--- src/rtl/mdu_seq_if.sv ---
// mdu_seq_if: request, mthi/mtlo, shared-ALU and result signals of the multiply/divide sequencer.
// master: pipeline/ALU side (drives request, HI/LO write and alu_out).
// slave:  sequencer side (drives the ALU operands/op, busy, done, hi, lo).
interface mdu_seq_if;
  logic        start;
  logic [1:0]  md_op;
  logic [31:0] rs_val;
  logic [31:0] rt_val;
  logic        hilo_we;
  logic        hilo_sel;
  logic [31:0] hilo_wdata;
  logic [31:0] alu_src1;
  logic [31:0] alu_src2;
  logic [3:0]  alu_op;
  logic [31:0] alu_out;
  logic        busy;
  logic        done;
  logic [31:0] hi;
  logic [31:0] lo;
  modport master (
    output start, md_op, rs_val, rt_val, hilo_we, hilo_sel, hilo_wdata, alu_out,
    input  alu_src1, alu_src2, alu_op, busy, done, hi, lo
  );
  modport slave (
    input  start, md_op, rs_val, rt_val, hilo_we, hilo_sel, hilo_wdata, alu_out,
    output alu_src1, alu_src2, alu_op, busy, done, hi, lo
  );
endinterface

--- src/rtl/mdu_seq.sv ---
// mdu_seq: multi-cycle mult/multu/div/divu sequencer that borrows the shared ALU and owns HI/LO.
// Ports: clk; reset (sync, active-high); bus (mdu_seq_if.slave) carrying the request
//   (start, md_op, rs_val, rt_val), mthi/mtlo write (hilo_we, hilo_sel, hilo_wdata),
//   the shared ALU port (alu_src1/alu_src2/alu_op out, alu_out in) and busy, done, hi, lo.
// MDU_DIV_EN: define to build the divider; otherwise div/divu finish in one cycle with HI/LO unchanged.
module mdu_seq #(
  parameter int N_ITER = 32
) (
  input logic      clk,
  input logic      reset,
  mdu_seq_if.slave bus
);
  localparam int CW = $clog2(N_ITER + 1);
  typedef enum logic [3:0] {IDLE, PRE_A, PRE_B, ITER_A, ITER_B, POST_A, POST_B, POST_C, DONE} state_t;
  state_t state_q, state_d;
  // h: H (mult) / R (div), l: L / Q, m: M / D, s: partial sum of the current multiply step
  logic [31:0] h_q, h_d, l_q, l_d, m_q, m_d, s_q, s_d, hi_q, hi_d, lo_q, lo_d;
  logic [31:0] src1, src2, addend;
  logic [3:0]  op;
  logic [CW-1:0] cnt_q, cnt_d;
  // c: multiply carry-free flag reuse -> divide "lt" in ITER, low-word-zero in POST
  logic sgn_q, sgn_d, sa_q, sa_d, sb_q, sb_d, c_q, c_d, dv;
`ifdef MDU_DIV_EN
  logic div_q, div_d, msb_q, msb_d;
  assign dv = div_q;
`else
  assign dv = 1'b0;
`endif
  always_comb begin
    state_d = state_q;
    h_d = h_q;
    l_d = l_q;
    m_d = m_q;
    s_d = s_q;
    hi_d = hi_q;
    lo_d = lo_q;
    cnt_d = cnt_q;
    sgn_d = sgn_q;
    sa_d = sa_q;
    sb_d = sb_q;
    c_d = c_q;
`ifdef MDU_DIV_EN
    div_d = div_q;
    msb_d = msb_q;
`endif
    src1 = '0;
    src2 = '0;
    op = 4'd0;
    addend = l_q[0] ? m_q : '0;
    case (state_q)
      IDLE: begin
        if (bus.start) begin
          sgn_d = ~bus.md_op[0];
          sa_d = ~bus.md_op[0] & bus.rs_val[31];
          sb_d = ~bus.md_op[0] & bus.rt_val[31];
          cnt_d = '0;
          h_d = '0;
          s_d = '0;
          c_d = 1'b0;
          if (bus.md_op[1]) begin
`ifdef MDU_DIV_EN
            div_d = 1'b1;
            msb_d = 1'b0;
            l_d = bus.rs_val;
            m_d = bus.rt_val;
            if (bus.rt_val == '0) begin
              state_d = DONE;
              hi_d = bus.rs_val;
              lo_d = '1;
            end else begin
              state_d = bus.md_op[0] ? ITER_A : PRE_A;
            end
`else
            state_d = DONE;
`endif
          end else begin
`ifdef MDU_DIV_EN
            div_d = 1'b0;
`endif
            l_d = bus.rt_val;
            m_d = bus.rs_val;
            state_d = bus.md_op[0] ? ITER_A : PRE_A;
          end
        end else if (bus.hilo_we) begin
          if (bus.hilo_sel) hi_d = bus.hilo_wdata;
          else lo_d = bus.hilo_wdata;
        end
      end
      // PRE_A negates the rs operand, PRE_B the rt operand, each only if negative
      PRE_A: begin
        op = 4'd1;
        src2 = dv ? l_q : m_q;
        if (sa_q) begin
          if (dv) l_d = bus.alu_out;
          else m_d = bus.alu_out;
        end
        state_d = PRE_B;
      end
      PRE_B: begin
        op = 4'd1;
        src2 = dv ? m_q : l_q;
        if (sb_q) begin
          if (dv) m_d = bus.alu_out;
          else l_d = bus.alu_out;
        end
        state_d = ITER_A;
      end
      ITER_A: begin
`ifdef MDU_DIV_EN
        if (div_q) begin
          op = 4'd7;
          src1 = {h_q[30:0], l_q[31]};
          src2 = m_q;
          c_d = bus.alu_out[0];
          h_d = src1;
          msb_d = h_q[31];
          l_d = {l_q[30:0], 1'b0};
        end else
`endif
        begin
          src1 = h_q;
          src2 = addend;
          s_d = bus.alu_out;
        end
        state_d = ITER_B;
      end
      ITER_B: begin
`ifdef MDU_DIV_EN
        if (div_q) begin
          op = 4'd1;
          src1 = h_q;
          src2 = m_q;
          // 33-bit partial remainder {msb,R} >= D: subtract and set quotient bit
          if (msb_q | ~c_q) begin
            h_d = bus.alu_out;
            l_d[0] = 1'b1;
          end
        end else
`endif
        begin
          // sltu(S, addend) recovers the carry out of the ITER_A add
          op = 4'd7;
          src1 = s_q;
          src2 = addend;
          h_d = {bus.alu_out[0], s_q[31:1]};
          l_d = {s_q[0], l_q[31:1]};
        end
        cnt_d = cnt_q + 1'b1;
        if (cnt_q == CW'(N_ITER - 1)) state_d = sgn_q ? POST_A : DONE;
        else state_d = ITER_A;
      end
      // 64-bit negate of {H,L} is {~H + (L==0), 0-L}; divide negates Q here as well
      POST_A: begin
        op = 4'd1;
        src2 = l_q;
        if (sa_q ^ sb_q) begin
          l_d = bus.alu_out;
          c_d = l_q == '0;
        end
        state_d = POST_B;
      end
      POST_B: begin
        op = dv ? 4'd1 : 4'd5;
        src1 = dv ? '0 : h_q;
        src2 = dv ? h_q : '0;
        if (dv ? sa_q : sa_q ^ sb_q) h_d = bus.alu_out;
        state_d = POST_C;
      end
      POST_C: begin
        if (!dv) begin
          src1 = h_q;
          src2 = {31'b0, c_q};
          if (sa_q ^ sb_q) h_d = bus.alu_out;
        end
        state_d = DONE;
      end
      DONE: state_d = IDLE;
      default: state_d = IDLE;
    endcase
    if (state_q inside {ITER_B, POST_C} && state_d == DONE) begin
      hi_d = h_d;
      lo_d = l_d;
    end
  end
  always_ff @(posedge clk) begin
    if (reset) begin
      state_q <= IDLE;
      h_q <= '0;
      l_q <= '0;
      m_q <= '0;
      s_q <= '0;
      hi_q <= '0;
      lo_q <= '0;
      cnt_q <= '0;
      sgn_q <= 1'b0;
      sa_q <= 1'b0;
      sb_q <= 1'b0;
      c_q <= 1'b0;
`ifdef MDU_DIV_EN
      div_q <= 1'b0;
      msb_q <= 1'b0;
`endif
    end else begin
      state_q <= state_d;
      h_q <= h_d;
      l_q <= l_d;
      m_q <= m_d;
      s_q <= s_d;
      hi_q <= hi_d;
      lo_q <= lo_d;
      cnt_q <= cnt_d;
      sgn_q <= sgn_d;
      sa_q <= sa_d;
      sb_q <= sb_d;
      c_q <= c_d;
`ifdef MDU_DIV_EN
      div_q <= div_d;
      msb_q <= msb_d;
`endif
    end
  end
  assign bus.alu_src1 = src1;
  assign bus.alu_src2 = src2;
  assign bus.alu_op = op;
  assign bus.busy = state_q != IDLE;
  assign bus.done = state_q == DONE;
  assign bus.hi = hi_q;
  assign bus.lo = lo_q;
endmodule

--- src/flat_wrapper.sv ---
// flat-port wrapper written by rule: the top's interface ports become plain ports
module mdu_seq_flat 
#(
  parameter int N_ITER = 32
)
  (clk, reset, bus_start, bus_md_op, bus_rs_val, bus_rt_val, bus_hilo_we, bus_hilo_sel, bus_hilo_wdata, bus_alu_out, bus_alu_src1, bus_alu_src2, bus_alu_op, bus_busy, bus_done, bus_hi, bus_lo);
  mdu_seq_if bus_i ();
  input logic clk;
  input logic reset;
  input wire logic [$bits(bus_i.start)-1:0] bus_start;
  input wire logic [$bits(bus_i.md_op)-1:0] bus_md_op;
  input wire logic [$bits(bus_i.rs_val)-1:0] bus_rs_val;
  input wire logic [$bits(bus_i.rt_val)-1:0] bus_rt_val;
  input wire logic [$bits(bus_i.hilo_we)-1:0] bus_hilo_we;
  input wire logic [$bits(bus_i.hilo_sel)-1:0] bus_hilo_sel;
  input wire logic [$bits(bus_i.hilo_wdata)-1:0] bus_hilo_wdata;
  input wire logic [$bits(bus_i.alu_out)-1:0] bus_alu_out;
  output wire logic [$bits(bus_i.alu_src1)-1:0] bus_alu_src1;
  output wire logic [$bits(bus_i.alu_src2)-1:0] bus_alu_src2;
  output wire logic [$bits(bus_i.alu_op)-1:0] bus_alu_op;
  output wire logic [$bits(bus_i.busy)-1:0] bus_busy;
  output wire logic [$bits(bus_i.done)-1:0] bus_done;
  output wire logic [$bits(bus_i.hi)-1:0] bus_hi;
  output wire logic [$bits(bus_i.lo)-1:0] bus_lo;
  assign bus_i.start = bus_start;
  assign bus_i.md_op = bus_md_op;
  assign bus_i.rs_val = bus_rs_val;
  assign bus_i.rt_val = bus_rt_val;
  assign bus_i.hilo_we = bus_hilo_we;
  assign bus_i.hilo_sel = bus_hilo_sel;
  assign bus_i.hilo_wdata = bus_hilo_wdata;
  assign bus_i.alu_out = bus_alu_out;
  assign bus_alu_src1 = bus_i.alu_src1;
  assign bus_alu_src2 = bus_i.alu_src2;
  assign bus_alu_op = bus_i.alu_op;
  assign bus_busy = bus_i.busy;
  assign bus_done = bus_i.done;
  assign bus_hi = bus_i.hi;
  assign bus_lo = bus_i.lo;
  mdu_seq #(.N_ITER(N_ITER)) u_core (.clk(clk), .reset(reset), .bus(bus_i));
endmodule
--- config.mk ---
export PLATFORM = ihp-sg13g2
export DESIGN_NAME = mdu_seq_flat
export DESIGN_NICKNAME = d
export VERILOG_FILES = /design/src/rtl/mdu_seq_if.sv /design/src/rtl/mdu_seq.sv /design/src/flat_wrapper.sv
export SDC_FILE = /design/constraint.sdc
export NUM_CORES = 1
export LEC_CHECK = 0
export ABC_AREA = 1
export BUFFER_PORTS_ARGS = -buffer_cell sg13g2_buf_2
export CAP_MARGIN = 25
export CELL_PAD_IN_SITES_DETAIL_PLACEMENT = 1
export CELL_PAD_IN_SITES_GLOBAL_PLACEMENT = 2
export CORE_AREA = 20 20 272 275
export CTS_CLUSTER_SIZE = 7
export DETAILED_ROUTE_END_ITERATION = 6
export DIE_AREA = 0 0 292 295
export MAX_ROUTING_LAYER = Metal4
export PLACE_DENSITY_LB_ADDON = 0.1
export SYNTH_ARGS = -nofsm -noshare
export SYNTH_HDL_FRONTEND = slang
export SYNTH_SLANG_ARGS = --single-unit
--- constraint.sdc ---
create_clock -name clk -period 1.9 [get_ports clk]
set_input_delay 0.095 -clock clk [delete_from_list [all_inputs] [get_ports clk]]
set_output_delay 0.095 -clock clk [all_outputs]
set_load 0.01 [all_outputs]
==> flow_metrics.env <==
export IMPL_dp_slack_ps=67.95
export IMPL_syn2layout_area_growth_pct=30.10
export IMPL_path_clk_slew_ps=20
export IMPL_syn_area_per_cell_um2=13.58
export IMPL_cts_root_buf="buf_8"
export IMPL_n_tap_cell=0
export IMPL_clock_latency_ps=300
export IMPL_fin_total_pwr_mw=12.42
export IMPL_crit_type="flip-flop to flip-flop"
export IMPL_end_kind="flip-flop"
export IMPL_wire_per_inst_um=34.03
export IMPL_grt_pass1_wl_mm=109.3
export IMPL_antenna_found_initial=0
export IMPL_whs_ps=29.64
export IMPL_post_route_worst_setup_slack_ps=100.4
export IMPL_fin_crit_ps=1800
export IMPL_layout_drive_gt1_share_pct=16.97
export IMPL_reg2reg_depth=11
export IMPL_synthTopCellsByArea="dfrbpq_1 46%, nand2_1 14%, a21oi_1 6.4%"
export IMPL_via_per_inst=5.724
export IMPL_fmax_ghz=0.5557
export IMPL_yosysTopAreaCellShare_pct=46.03
export IMPL_vias=12880
export IMPL_grtUsagemetal4_pct=0.7488
export IMPL_p_leak_nw=2064
export IMPL_diodes=0
export IMPL_hold_path_class="primary input to flip-flop"
export IMPL_drcViolationCount=0
export IMPL_cts_buffers=39
export IMPL_syn_inst=1614
export IMPL_outcome="finished, final reports clean"
export IMPL_use_metal3_pct=18.23
export IMPL_drv_slew=0
export IMPL_die_y_um=295
export IMPL_first_pass_iters=5
export IMPL_ant_nets=0
export IMPL_synth_largest_area_cell="dfrbpq_1"
export IMPL_required_ps=2070
export IMPL_gp_congestion=0.6927
export IMPL_wirelength_mm=76.59
export IMPL_hpwl_mm=64.96
export IMPL_place_port_buffers=267
export IMPL_io_pins=269
export IMPL_drv_fanout=0
export IMPL_clock_sinks=206
export IMPL_hold_viol=0
export IMPL_holdPathStages=3
export IMPL_tns_ps=0
export IMPL_arrival_ps=1970
export IMPL_num_rows=66
export IMPL_htreeDepth=3
export IMPL_syn_area_um2=21930
export IMPL_die_area_um2=86140
export IMPL_start_util_pct=34.94
export IMPL_nets=2385
export IMPL_clockBufferDepth=3
export IMPL_power_density_nw_per_um2=435.3
export IMPL_grt_use_metal2_pct=28.11
export IMPL_drt_iter0_drc=665
export IMPL_ys_warn_count=1
export IMPL_max_cap_violations=0
export IMPL_grtUsageTotal_pct=15.91
export IMPL_clock_skew_ps=11.70
export IMPL_relSlewSlack_pct=82.12
export IMPL_postLayoutCoreUtil_pct=45.46
export IMPL_finalCritPeriodShare_pct=94.71
export IMPL_vdd_ir_drop_max_uv=10300
export IMPL_worst_slew_pin_slew_ps=448.3
export IMPL_ys_seq_area_share_pct=46.03
export IMPL_crit_fanout=8
export IMPL_cts_tree="done"
export IMPL_finalSetupViolations=0
export IMPL_gr_total_overflow=0
export IMPL_startpoint_type="flip-flop"
export IMPL_yosysUniqueCellTypes=30
export IMPL_synth_common_cells="423 x nand2_1, 206 x dfrbpq_1, 155 x a21oi_1"
export IMPL_coreArea_um2=62750
export IMPL_synth_flop_cell="dfrbpq_1"
export IMPL_synth_most_common_cell="nand2_1"
export IMPL_grt_start_max_net_pins=9
export IMPL_busiest_layer="Metal2"
export IMPL_grt_pass1_vias=13690
export IMPL_synth_seq_cells=206
export IMPL_dieWidth_um=292
==> cell usage in the layout (no fill, tap or decap), drive strengths merged, types with 7 or more instances in the layout <==
cell type	n
nand3	17
nand2	437
nor4	7
inv	113
and2	12
a21oi	155
dlygate4sd3	27
nor2b	94
o21ai	123
tiehi	206
dfrbpq	206
buf	531
nor2	134
nand4	94
a22oi	57
nor3	29
==> final cells by class <==
cell class	count	area, um^2
Clock buffer	41	1664
Inverter	112	624.2
Clock inverter	1	10.89
Tie cell	207	1502
Sequential cell	206	10090
Fill cell	4648	34230
Timing Repair Buffer	517	4670
Multi-Input combinational cell	1167	9961
==> per-layer routing <==
metal	vias up	wire, um
Metal4	0	2409
Metal1	6565	-
Metal3	239	33910
Metal5	-	0
Metal2	6080	40270
==> logic make-up after synthesis <==
group / share of synthesized area (%)
DFF: 46.03
and+or+nand+nor: 30.66
xor gates and xnor gates: 0.1986
AOI/OAI and AO/OA: 14.46
other: 0.06621
buffers and inverters: 8.582
==> worst max-delay path, cell delays in order (launching register included) <==
cell and delay, ps:
dfrbpq_1 230, nor2_2 130, nand2_2 150, nor2_2 180
nand3_1 190, inv_4 70, buf_1 140, buf_1 190
nand4_1 220, nand2_1 90, nor2b_1 50, nor2_1 50
==> worst paths after layout <==
check	slack (ps)	to	from
worst min register to register	310	u_core.sgn_q$_SDFFE_PP0P_	u_core.sgn_q$_SDFFE_PP0P_
worst max register to register	100	u_core.bus.hi[19]$_SDFFE_PP0P_	u_core.state_q[2]$_SDFF_PP0_
worst max-delay path	100	u_core.bus.hi[19]$_SDFFE_PP0P_	u_core.state_q[2]$_SDFF_PP0_
worst min-delay path	30	u_core.m_q[26]$_SDFFE_PP0P_	bus_rs_val[26]
==> power breakdown <==
part	internal, mW	switching, mW
combinational	0.583	1.11
sequential	6.30	0.133
clock	2.79	1.49
total	9.68	2.74
==> flip-flops by register name, summed over array words and instances (netlist names) <==
register        flops
u_core.c_q          1
u_core.state_q      4
u_core.l_q         32
u_core.sb_q         1
u_core.sgn_q        1
u_core.h_q         32
u_core.sa_q         1
u_core.bus.hi      32
u_core.s_q         32
u_core.bus.lo      32
u_core.cnt_q        6
u_core.m_q         32
==> per-stage QoR <==
step	cells	cell area [um^2]
after detailed placement	2173	26270
after global routing	2251	28520
after global placement	2173	26270
after CTS	2241	28390
after floorplan	1819	23410
final	2251	28520
==> what timing repair did <==
item,4_1_cts,5_1_grt
setup buffers,0,9
pin swaps,0,11
endpoints found under the hold margin,26,1
endpoints found under the setup margin,32,67
resized for setup,6,17
hold buffers,26,1
Note: power is estimated with default switching activity, not from simulation.
